--- config.mk ---
export PLATFORM = ihp-sg13g2
export DESIGN_NAME = scan_decoder_n_flat
export DESIGN_NICKNAME = d
export VERILOG_FILES = /design/src/rtl/scan_decoder_n_if.sv /design/src/rtl/scan_decoder_n.sv /design/src/flat_wrapper.sv
export SDC_FILE = /design/constraint.sdc
export NUM_CORES = 1
export LEC_CHECK = 0
export BUFFER_PORTS_ARGS = -buffer_cell sg13g2_buf_4
export CORE_AREA = 20 20 83 86
export DETAILED_ROUTE_END_ITERATION = 7
export DIE_AREA = 0 0 103 106
export GPL_ROUTABILITY_DRIVEN = 0
export GPL_TIMING_DRIVEN = 0
export PLACE_DENSITY = 0.62
export REMOVE_ABC_BUFFERS = 1
export SLEW_MARGIN = 5
export SYNTH_ARGS = -nofsm -noshare
export SYNTH_HDL_FRONTEND = slang
export SYNTH_SLANG_ARGS = --single-unit
export TNS_END_PERCENT = 10
--- constraint.sdc ---
create_clock -name clk -period 1.3 [get_ports clk]
set_input_delay 0.39 -clock clk [delete_from_list [all_inputs] [get_ports clk]]
set_output_delay 0.39 -clock clk [all_outputs]
set_load 0.02 [all_outputs]
--- src/rtl/scan_decoder_n_if.sv ---
// rtl/scan_decoder_n_if.sv - control inputs and registered line outputs of the scan decoder
interface scan_decoder_n_if #(
    parameter int N = 3
);
    localparam int OUTS = 2 ** N;

    logic            en;
    logic            mode;
    logic [N-1:0]    sel;
    logic [N-1:0]    last;
    logic [OUTS-1:0] y;
    logic [N-1:0]    idx;
    logic            wrap;

    modport master (
        output en, mode, sel, last,
        input  y, idx, wrap
    );

    modport slave (
        input  en, mode, sel, last,
        output y, idx, wrap
    );
endinterface

--- src/rtl/scan_decoder_n.sv ---
// rtl/scan_decoder_n.sv - registered N-to-2^N one-hot decoder with direct and prescaled scan modes
module scan_decoder_n #(
    parameter int N          = 3,
    parameter int DIV        = 4,
    parameter bit ACTIVE_LOW = 1'b0
) (
    input  logic             clk,
    input  logic             reset_n,
    scan_decoder_n_if.slave  bus
);
    localparam int              OUTS     = 2 ** N;
    localparam int              CW       = (DIV > 1) ? $clog2(DIV) : 1;
    localparam logic [CW-1:0]   CNT_MAX  = CW'(DIV - 1);
    localparam logic [OUTS-1:0] INACTIVE = {OUTS{ACTIVE_LOW}};

    logic [CW-1:0]   cnt;
    logic [CW-1:0]   cnt_next;
    logic [N-1:0]    idx_next;
    logic [OUTS-1:0] y_next;
    logic            tick;
    logic            at_end;
    logic            wrap_next;

    // idx_next is shared by the idx and y registers so both always name the same line.
    always_comb begin
        tick      = bus.en & bus.mode & (cnt == CNT_MAX);
        at_end    = (bus.idx >= bus.last);
        cnt_next  = cnt;
        idx_next  = bus.idx;
        wrap_next = 1'b0;
        if (bus.en) begin
            if (!bus.mode) begin
                cnt_next = '0;
                idx_next = bus.sel;
            end else if (tick) begin
                cnt_next  = '0;
                idx_next  = at_end ? '0 : bus.idx + 1'b1;
                wrap_next = at_end;
            end else begin
                cnt_next = cnt + 1'b1;
            end
        end
        y_next = bus.en ? ((OUTS'(1) << idx_next) ^ INACTIVE) : INACTIVE;
    end

    always_ff @(posedge clk or negedge reset_n) begin
        if (!reset_n) begin
            cnt      <= '0;
            bus.idx  <= '0;
            bus.wrap <= 1'b0;
            bus.y    <= INACTIVE;
        end else begin
            cnt      <= cnt_next;
            bus.idx  <= idx_next;
            bus.wrap <= wrap_next;
            bus.y    <= y_next;
        end
    end
endmodule

--- src/flat_wrapper.sv ---
// flat-port wrapper written by rule: the top's interface ports become plain ports
module scan_decoder_n_flat 
#(
    parameter int N          = 3,
    parameter int DIV        = 4,
    parameter bit ACTIVE_LOW = 1'b0
)
  (clk, reset_n, bus_en, bus_mode, bus_sel, bus_last, bus_y, bus_idx, bus_wrap);
  scan_decoder_n_if #(.N(N)) bus_i ();
  input  logic clk;
  input  logic reset_n;
  input wire logic [$bits(bus_i.en)-1:0] bus_en;
  input wire logic [$bits(bus_i.mode)-1:0] bus_mode;
  input wire logic [$bits(bus_i.sel)-1:0] bus_sel;
  input wire logic [$bits(bus_i.last)-1:0] bus_last;
  output wire logic [$bits(bus_i.y)-1:0] bus_y;
  output wire logic [$bits(bus_i.idx)-1:0] bus_idx;
  output wire logic [$bits(bus_i.wrap)-1:0] bus_wrap;
  assign bus_i.en = bus_en;
  assign bus_i.mode = bus_mode;
  assign bus_i.sel = bus_sel;
  assign bus_i.last = bus_last;
  assign bus_y = bus_i.y;
  assign bus_idx = bus_i.idx;
  assign bus_wrap = bus_i.wrap;
  scan_decoder_n #(.N(N), .DIV(DIV), .ACTIVE_LOW(ACTIVE_LOW)) u_core (.clk(clk), .reset_n(reset_n), .bus(bus_i));
endmodule
; ---- After elaboration in Yosys (flattened, before gate mapping)
; Cells that the tools add are included.
[word_totals]
reg_bits = 14
ramBits = 0
latchBits = 0
elab_cells = 21
memories = 0
mem_bits_ro = 0
inputBits = 10
out_inout_bits = 12
[classes]
n_addsub = 2
bitwise = 2
mux = 10
n_lt_le_gt_ge = 1
multipliers = 0
shift = 1
n_div = 0
reduce_logical = 0
eq_ne = 1
[op_table]
columns = cell, n
row1 = $mux W3, 4
row2 = $mux W8, 1
row3 = $shl A1 B3 Y8 const A, 1
row4 = $mux W2, 2
row5 = $add A3 B1 Y3 const B, 1
row6 = $ge A3 B3 Y1, 1
row7 = $mux W1, 3
row8 = $add A2 B1 Y2 const B, 1
row9 = $and A1 B1 Y1, 2
row10 = $eq A2 B2 Y1 const B, 1

; ---- Depth between registers and ports, before layout
; Gate-level depths: netlist of the first run.
[depth]
depth_word = 7
mapped_depth = 6
depth_no_buf = 5

; ---- Least setup slack after synthesis of the first run
; Ideal clock, no wire load.
[synth_path]
path_type = input-to-reg
start = input bus_last[1]
end = register u_core.bus.y[1] (netlist name)
arrival_ns = 1.005
path_slack_ns = 0.162
n_path_buf = 1
required_ns = 1.167
setup_time_ns = 0.133
cell_stages = 6
cell_sequence = nand2b_1 > a221oi_1 > or3_1 > buf_8 > nand3_1 > nor3_1
[synth_via]
elab_chain_cells = 7
[synth_rtl]
columns = element, line_no
row1 = "start, declared", flat_wrapper.sv:15  ; input wire logic [$bits(bus_i.last)-1:0] bus_last;
row2 = $ge A3 B3 Y1, scan_decoder_n.sv:27  ; at_end = (bus.idx >= bus.last);
row3 = $mux W3, scan_decoder_n.sv:37  ; idx_next = at_end ? '0 : bus.idx + 1'b1;
row4 = $mux W3, scan_decoder_n.sv:35  ; end else if (tick) begin
row5 = $mux W3, scan_decoder_n.sv:32  ; if (!bus.mode) begin
row6 = $mux W3, scan_decoder_n.sv:31  ; if (bus.en) begin
row7 = $shl A1 B3 Y8, scan_decoder_n.sv:43  ; y_next = bus.en ? ((OUTS'(1) << idx_next) ^ INACTIVE) : INACTIVE;
row8 = $mux W8, scan_decoder_n.sv:43
row9 = via u_core.y_next[1], scan_decoder_n.sv:19  ; logic [OUTS-1:0] y_next;
; The timed path passes the listed nets, and every way through them passes these cells.
; A chain may end at the register's enable or synchronous reset.

; ---- Worst setup path after layout of the first run
[layout_path]
start = input bus_en
end = register u_core.bus.y[0] (netlist name)
[layout_via]
elab_chain_cells = 7
[layout_rtl]
columns = element, line_no
row1 = "start, declared", flat_wrapper.sv:12  ; input wire logic [$bits(bus_i.en)-1:0] bus_en;
row2 = $and A1 B1 Y1 (2 in a row), scan_decoder_n.sv:26  ; tick = bus.en & bus.mode & (cnt == CNT_MAX);
row3 = $mux W3, scan_decoder_n.sv:35
row4 = $mux W3, scan_decoder_n.sv:32
row5 = $mux W3, scan_decoder_n.sv:31
row6 = $shl A1 B3 Y8, scan_decoder_n.sv:43
row7 = $mux W8 (*), scan_decoder_n.sv:43
row8 = via u_core.y_next[0], scan_decoder_n.sv:19
; Mark *: on every way through the listed nets, which the timed path passes. The rest lies on a longest branch.

==> results of run 1 <==
==> cell usage after synthesis (all sizes together) <==
master / n / share of area
dfrbpq: 14 / 0.54
and2: 9 / 0.064
nand2: 8 / 0.046
inv: 7 / 0.030
nor3: 6 / 0.043
o21ai: 5 / 0.036
a21oi: 4 / 0.033
a22oi: 4 / 0.034
nor2b: 4 / 0.029
nand2b: 3 / 0.021
a221oi: 2 / 0.023
buf: 2 / 0.037
nand3: 2 / 0.014
nor2: 2 / 0.011
a21o: 1 / 0.010
nand3b: 1 / 0.010
nand4: 1 / 0.0086
or3: 1 / 0.010
==> kinds of logic (layout without fill, tap and decap cells) <==
| logic type | count (synthesis) | count (layout) | synth area share |
|---|---|---|---|
| compound gates | 16 | 16 | 0.136 |
| simple gates | 37 | 37 | 0.257 |
| buf+inv | 9 | 37 | 0.0672 |
| flops | 14 | 14 | 0.540 |
==> layout make-up <==
type / count / area share
sequential: 14 / 0.424
multi-input combinational: 53 / 0.310
timing repair buffer: 27 / 0.226
inverter: 7 / 0.0236
clock buffer: 3 / 0.0168
==> worst max-delay path, cell delays in order <==
cell and delay [ns]:
buf_4 0.07, buf_4 0.11, nand4_1 0.15, or3_2 0.23
buf_4 0.09, a22oi_1 0.10, and2_1 0.11
==> stage by stage <==
stage               instance area, um^2  utilization  hold WS (ns)
global route                       1620        0.428         0.402
global placement                   1530        0.405         0.337
CTS                                1610        0.426         0.367
detailed placement                 1560        0.413         0.341
floorplan                          1220            -         0.315
finish                             1620        0.428         0.358
==> layer usage <==
| layer | up-vias | GRT usage | wire length [um] |
|---|---|---|---|
| Metal3 | 8 | 0.0550 | 1140 |
| Metal5 | - | 0 | 0 |
| Metal2 | 261 | 0.0809 | 1260 |
| Metal4 | 0 | 0 | 17 |
| Metal1 | 329 | - | - |
==> power breakdown <==
part	internal (mW)	total [mW]	switching, mW
combinational	0.0885	0.175	0.0870
sequential	0.627	0.653	0.0265
clock	0.0465	0.129	0.0823
==> worst paths after layout <==
| check | start | endpoint | slack (ns) | depth (start not counted) |
|---|---|---|---|---|
| min | u_core.bus.idx[2] | u_core.bus.idx[2] | 0.36 | 2 |
| max reg2reg | u_core.bus.idx[0] | u_core.bus.y[5] | 0.13 | 6 |
| min reg2reg | u_core.bus.idx[2] | u_core.bus.idx[2] | 0.36 | 2 |
| max in group asynchronous | reset_n | u_core.bus.idx[2] | 0.40 | 3 |
| min in group asynchronous | reset_n | u_core.cnt[1] | 0.62 | 2 |
| max | bus_en | u_core.bus.y[0] | 0.10 | 7 |
==> flip-flops by register name (all words and copies together), names as in the netlist <==
signal and cells:
u_core.cnt 2, u_core.bus.idx 3, u_core.bus.wrap 1, u_core.bus.y 8
==> repair_timing <==
item | in CTS | in global routing
pin swaps | 2 | 3
gates cloned | 0 | 0
setup buffers | 2 | 0
setup endpoints to repair | 3 | 9
gates resized for setup | 1 | 3
==> out/results.ini, run 1 <==
[outcome]
outcome = finished clean

[floorplan]
core_um2 = 3770
rows = 16
die_h_um = 106
tap_cells = 0
die_area_um2 = 10900
initial_utilization = 0.337
num_io_pins = 22
fp.dieW_um = 103

[routing]
postRouteAntennaNets = 0
vias = 598
wire_per_inst_um = 23.2
drt_iter0_markers = 12
firstDrtPassIters = 4
routed_wirelength_mm = 2.42
post_drt_via_cell_ratio = 5.75
drc = 0

[global_route]
grt_usage = 0.0330
grt_overflow_total = 0
grt_pass1_wl_mm = 3.87
grt_pass1_vias = 625
grt_start_max_net_pins = 9
antenna_found_initial = 0

[finish]
fin_cells = 104
fin_nets = 116
seqCellArea_um2 = 686
layout_common_cells = 23 x buf_4, 14 x dfrbpq_1, 9 x and2_1, 8 x nand2_1, 7 x inv_1
syn_to_final_growth_pct = 27.3
nFillCells = 240
final_common_cell = buf_4
layout-drive-gt1-share = 0.279
antenna_cells = 0
multi_input_area_um2 = 501

[logic_synthesis]
syn_area_um2 = 1270
ys_seq_elements = 14
yosys_warnings = 1
syn_avg_cell_area_um2 = 16.7
ys_seq_area_frac = 0.540
synth_cell_types = 19
syn_inst = 76

[timing]
slew_viol_final = 0
tns_ns = 0
worstMarginPinSlew_ns = 0.216
max_freq_ghz = 0.834
hold_violations = 0
setup_viol = 0
finClkSkew_ns = 0.000640
drv_fanout = 0
worst_slack_ns = 0.101
period_share = 0.922
rsz0062_at_grt = no
min_period_ns = 1.20
relSlewSlack = 0.914

[critical_path]
cp_data_required_time_ns = 1.37
cp.arrival_ns = 1.26
cp-start-kind = primary input
critical_path_class = in2reg
crit_fanout = 8
end_kind = flip-flop

[clocking]
clkTransAtPathRegs_ns = 0.07
clk_latency_ns = 0.17
cts_tree = built
htree_levels = 1
clk_path_buf_depth = 2
root_buffer = buf_2
cts_hold_buf = 0
cts_sinks = 14
numCtsBuffers = 3

[power]
p_leak_nw = 143
powerDensity_nw_per_um2 = 593
power_mw = 0.958
ir_worst_vdd_mv = 1.94

[placement]
port-buffer-count = 21
dp_slack_ns = -0.232
dpl.hpwl_mm = 1.93
post-place-cells = 99

[min_path]
hp-class = reg2reg

[job]
max-cap-violations = 0

Note: power is estimated with default switching activity, not from simulation.
==> inputs of run 2 (changes only) <==
==> constraint.sdc (replaced) <==
create_clock -name clk -period 1.4 [get_ports clk]
set_input_delay 0.42 -clock clk [delete_from_list [all_inputs] [get_ports clk]]
set_output_delay 0.42 -clock clk [all_outputs]
set_load 0.02 [all_outputs]
==> run 2 against run 1 <==
Compared with the run above:
- total power shrank 7.1%
- first-iteration DRC count grew 140%
- die area is the same
- utilization shrank 0.14 points
- critical path depth grew 1
- largest cell class unchanged
==> out/results.ini, run 2 (synthesized netlist as in run 1, its figures left out) <==
[floorplan]
core_um2 = 3770
die_h_um = 106
tap_cells = 0
initial_utilization = 0.337
fp.dieW_um = 103
num_io_pins = 22
rows = 16
die_area_um2 = 10900

[routing]
post_drt_via_cell_ratio = 5.73
drt_iter0_markers = 29
routed_wirelength_mm = 2.42
postRouteAntennaNets = 0
wire_per_inst_um = 23.1
vias = 602
dr_wl_metal3_mm = 1.17
wl_metal2_mm = 1.23
drc = 0
highest_layer = Metal4
wl_metal4_um = 18
firstDrtPassIters = 3

[critical_path]
cp.arrival_ns = 1.29
critPathSlowestCell = nand4_1
cp_data_required_time_ns = 1.44
endpoint = u_core.bus.y[5]
reg2reg_depth = 6
critical_path_class = in2reg
r2r_slack_ns = 0.18
r2r-start = u_core.bus.idx[0]
reg2reg_to = u_core.bus.y[5]
cp-start-kind = primary input
end_kind = flip-flop
crit_chain = buf_4 > buf_2 > nand4_1 > buf_1 > o21ai_1 > and2_1 > a21oi_2 > nor3_1
startpoint = bus_mode
cpPeakStageDelay_ns = 0.15
crit_fanout = 8

[clocking]
cts_hold_buf = 0
clk_path_buf_depth = 2
cts_tree = built
clk_latency_ns = 0.17
clkTransAtPathRegs_ns = 0.07
numCtsBuffers = 3
cts_sinks = 14
htree_levels = 1
root_buffer = buf_2

[finish]
largest_register = u_core.bus.y
nFillCells = 241
fin_nets = 117
final_util = 0.427
final_common_cell = buf_4
largest_register_ffs = 8
multi_input_area_um2 = 501
finish.instance_area_um2 = 1610
fin_cells = 105
layout_common_cells = 21 x buf_4, 14 x dfrbpq_1, 9 x and2_1, 8 x nand2_1, 7 x inv_1
reg_top3 = u_core.bus.y: 8 flops, u_core.bus.idx: 3 flops, u_core.cnt: 2 flops
syn_to_final_growth_pct = 26.9
layout-drive-gt1-share = 0.267
seqCellArea_um2 = 686
antenna_cells = 0

[placement]
dp_slack_ns = -0.162
dpl-instance-area_um2 = 1560
port-buffer-count = 21
dpl.hpwl_mm = 1.93
post-place-cells = 99

[power]
ir_worst_vdd_mv = 1.80
powerDensity_nw_per_um2 = 552
p_leak_nw = 143
power_mw = 0.890

[timing]
min_period_ns = 1.26
worstMarginPinSlew_ns = 0.220
slew_viol_final = 0
hold_violations = 0
finClkSkew_ns = 0.00164
max_freq_ghz = 0.796
holdWs_ns = 0.361
relSlewSlack = 0.912
setup_viol = 0
worst_slack_ns = 0.144
rsz0062_at_grt = no
period_share = 0.897
tns_ns = 0
drv_fanout = 0

[min_path]
min_from = u_core.bus.idx[2]
hp-class = reg2reg

[global_route]
antenna_found_initial = 0
grt_overflow_total = 0
grt_pass1_vias = 618
grt_usage = 0.0328
grt_pass1_wl_mm = 3.82
grt_start_max_net_pins = 9

[outcome]
outcome = finished clean

[job]
max-cap-violations = 0

run 2: cell count changes in the layout (fill, tap and decap cells not counted):
| cell | previous run | this run |
|---|---|---|
| buf_2 | 4 | 5 |
| buf_1 | 3 | 5 |
| buf_4 | 23 | 21 |
run 2: critical path: cells and delay by family:
kind            cells  cell delay, ns
simple gates        3            0.40
compound gates      2            0.18
buf+inv             3            0.28
run 2: routing by layer:
| layer | vias to the layer above | track usage |
|---|---|---|
| Metal2 | 263 | 0.0800 |
| Metal3 | 7 | 0.0550 |
| Metal1 | 332 | - |
| Metal5 | - | 0 |
| Metal4 | 0 | 0 |
run 2: final cells by class:
| cell class | instances | share of cell area |
|---|---|---|
| Clock buffer | 3 | 0.0169 |
| Inverter | 7 | 0.0236 |
| Multi-Input combinational cell | 53 | 0.311 |
| Sequential cell | 14 | 0.426 |
| Timing Repair Buffer | 28 | 0.223 |
run 2: power by group:
group          switching, mW  internal (mW)  total (mW)
registers             0.0257          0.582       0.608
logic                 0.0803         0.0813       0.162
clock network         0.0769         0.0432       0.120
run 2: worst min path at each step:
stage | end | slack, ns | cells after the start
floorplan | u_core.cnt[0] | 0.32 | 2
global placement | u_core.bus.idx[2] | 0.34 | 2
detailed placement | u_core.bus.idx[2] | 0.34 | 2
CTS | u_core.bus.idx[2] | 0.37 | 2
global route | u_core.cnt[0] | 0.41 | 1
finish | u_core.bus.idx[2] | 0.36 | 2
run 2: timing repair:
action,in CTS,in global routing
setup endpoints to repair,0,4
endpoints found under the hold margin,0,0
setup buffers,0,3
resized for setup,0,3
==> inputs of run 3 (changes only) <==
--- a/config.mk
+++ b/config.mk
@@ -12,7 +12,7 @@
 export GPL_ROUTABILITY_DRIVEN = 0
 export GPL_TIMING_DRIVEN = 0
 export PLACE_DENSITY = 0.62
-export REMOVE_ABC_BUFFERS = 1
+export SETUP_SLACK_MARGIN = 0.4
 export SLEW_MARGIN = 5
 export SYNTH_ARGS = -nofsm -noshare
 export SYNTH_HDL_FRONTEND = slang
==> constraint.sdc (replaced) <==
create_clock -name clk -period 1.4 [get_ports clk]
set_input_delay 0.42 -clock clk [delete_from_list [all_inputs] [get_ports clk]]
set_output_delay 0.42 -clock clk [all_outputs]
set_load 0.1 [all_outputs]
==> run 3 against run 2 <==
Compared with the run above:
- clock-buffer cell count rose by 1
- setup slack gained 0.11 ns
- largest power group unchanged
- critical path type unchanged
- total power grew 15%
==> out/results.ini, run 3 (synthesized netlist as in run 1, its figures left out) <==
[power]
p_clk_frac = 0.124
power_mw = 1.03
power.net_switching_mw = 0.277
p_leak_nw = 133
swShare = 0.270
powerDensity_nw_per_um2 = 549
p_int_mw = 0.750
combPwrFrac = 0.284
p_seq_frac = 0.592
ir_worst_vdd_mv = 4.54

[critical_path]
endpoint = u_core.bus.y[1]
reg2reg_to = u_core.bus.y[7]
critical_path_class = in2reg
reg2reg_depth = 6
cp_data_required_time_ns = 1.44
end_kind = flip-flop
cp-start-kind = primary input
crit_fanout = 8
startpoint = bus_en
r2r-start = u_core.bus.idx[1]
cp.arrival_ns = 1.18
r2r_slack_ns = 0.31

[clocking]
numCtsBuffers = 3
htree_levels = 1
cts_sinks = 14
root_buffer = buf_2
clk_latency_ns = 0.18
clkTransAtPathRegs_ns = 0.08
cts_tree = built
clk_path_buf_depth = 2

[routing]
wire_per_inst_um = 22.4
postRouteAntennaNets = 0
firstDrtPassIters = 4
post_drt_via_cell_ratio = 5.53
routed_wirelength_mm = 2.62
drc = 0
drt_iter0_markers = 29
vias = 647

[finish]
layout-drive-gt1-share = 0.359
antenna_cells = 0
final_common_cell = buf_4
syn_to_final_growth_pct = 47.3
fin_nets = 128
largest_register_ffs = 8
reg_top3 = u_core.bus.y: 8 flops, u_core.bus.idx: 3 flops, u_core.cnt: 2 flops
nFillCells = 225
multi_input_area_um2 = 526
layout_common_cells = 18 x buf_4, 13 x buf_1, 10 x dfrbpq_1, 9 x and2_1, 6 x nand2_1
largest_register = u_core.bus.y
seqCellArea_um2 = 693

[job]
max-cap-violations = 0

[floorplan]
core_um2 = 3770
die_h_um = 106
tap_cells = 0
fp.dieW_um = 103
die_area_um2 = 10900
rows = 16
initial_utilization = 0.337
num_io_pins = 22

[global_route]
grt_pass1_wl_mm = 4.06
grt_usage = 0.0351
antenna_found_initial = 0
grt_pass1_vias = 621
grt_start_max_net_pins = 9
grt_overflow_total = 0

[timing]
worstMarginPinSlew_ns = 0.217
period_share = 0.816
relSlewSlack = 0.914
hold_violations = 0
setup_viol = 0
drv_fanout = 0
finClkSkew_ns = 0.00534
rsz0062_at_grt = yes
max_freq_ghz = 0.875
slew_viol_final = 0
min_period_ns = 1.14
holdWs_ns = 0.329

[outcome]
outcome = finished clean

[min_path]
hp-class = reg2reg

[placement]
dpl.hpwl_mm = 1.91
port-buffer-count = 21

[logic_synthesis]
synthesis.nets = 86

-- run 3: cell count changes in the layout (fill, tap and decap cells not counted), sizes merged --
cell	before	now
buf	31	43
-- run 3: per-layer routing --
layer	wire (um)	up-vias	share of wire	track usage
Metal1	-	354	-	-
Metal2	1350	272	0.51	0.0920
Metal3	1170	21	0.45	0.0540
Metal4	105	0	0.040	0
Metal5	0	-	0	0
-- run 3: final cells by class --
class | instances | area share
sequential | 14 | 0.371
timing repair buffer | 37 | 0.282
multi-input combinational | 53 | 0.281
buffer | 2 | 0.0252
inverter | 7 | 0.0223
clock buffer | 4 | 0.0184
-- run 3: stage by stage --
step                      TNS, ns  setup WS [ns]  instances  area, um^2   util
final                           0          0.258        117        1870  0.496
after global routing            0          0.198        117        1870  0.496
after CTS                       0          0.266        113        1800  0.476
after detailed placement   -0.510        -0.0802        101        1610  0.426
after global placement          0         0.0804         97        1580  0.419
after floorplan                 0          0.246         76        1280      -
-- run 3: worst min path at each step --
| stage | startpoint | endpoint | depth (start not counted) |
|---|---|---|---|
| 4_1_cts | u_core.bus.idx[2] | u_core.bus.idx[2] | 2 |
| 6_report | u_core.cnt[0] | u_core.cnt[0] | 1 |
| 5_1_grt | u_core.cnt[0] | u_core.cnt[0] | 1 |
| 3_3_place_gp | u_core.bus.idx[2] | u_core.bus.idx[2] | 2 |
| 3_5_place_dp | u_core.bus.idx[2] | u_core.bus.idx[2] | 2 |
| 2_1_floorplan | u_core.cnt[0] | u_core.cnt[0] | 2 |
-- run 3: what timing repair did --
action                                  in CTS  in global routing
setup buffers                                8                  4
endpoints found under the setup margin      14                 14
endpoints found under the hold margin        0                  0
pin swaps                                   13                  7
resized for setup                           14                  6
hold buffers                                 0                  0
-- run 3: critical path: stages --
cell,delay (ns)
buf_4,0.06
buf_8,0.07
buf_8,0.08
and2_1,0.07
a221oi_1,0.19
a21oi_2,0.09
and2_1,0.11
nor3_1,0.09
-- run 3: power by group through the flow --
stage	logic, mW	registers (mW)	clock network (mW)
finish	0.291	0.608	0.128
global route	0.310	0.609	0.146
CTS	0.272	0.610	0.132
detailed placement	0.253	0.620	0
global placement	0.248	0.621	0
floorplan	0.0770	0.717	0
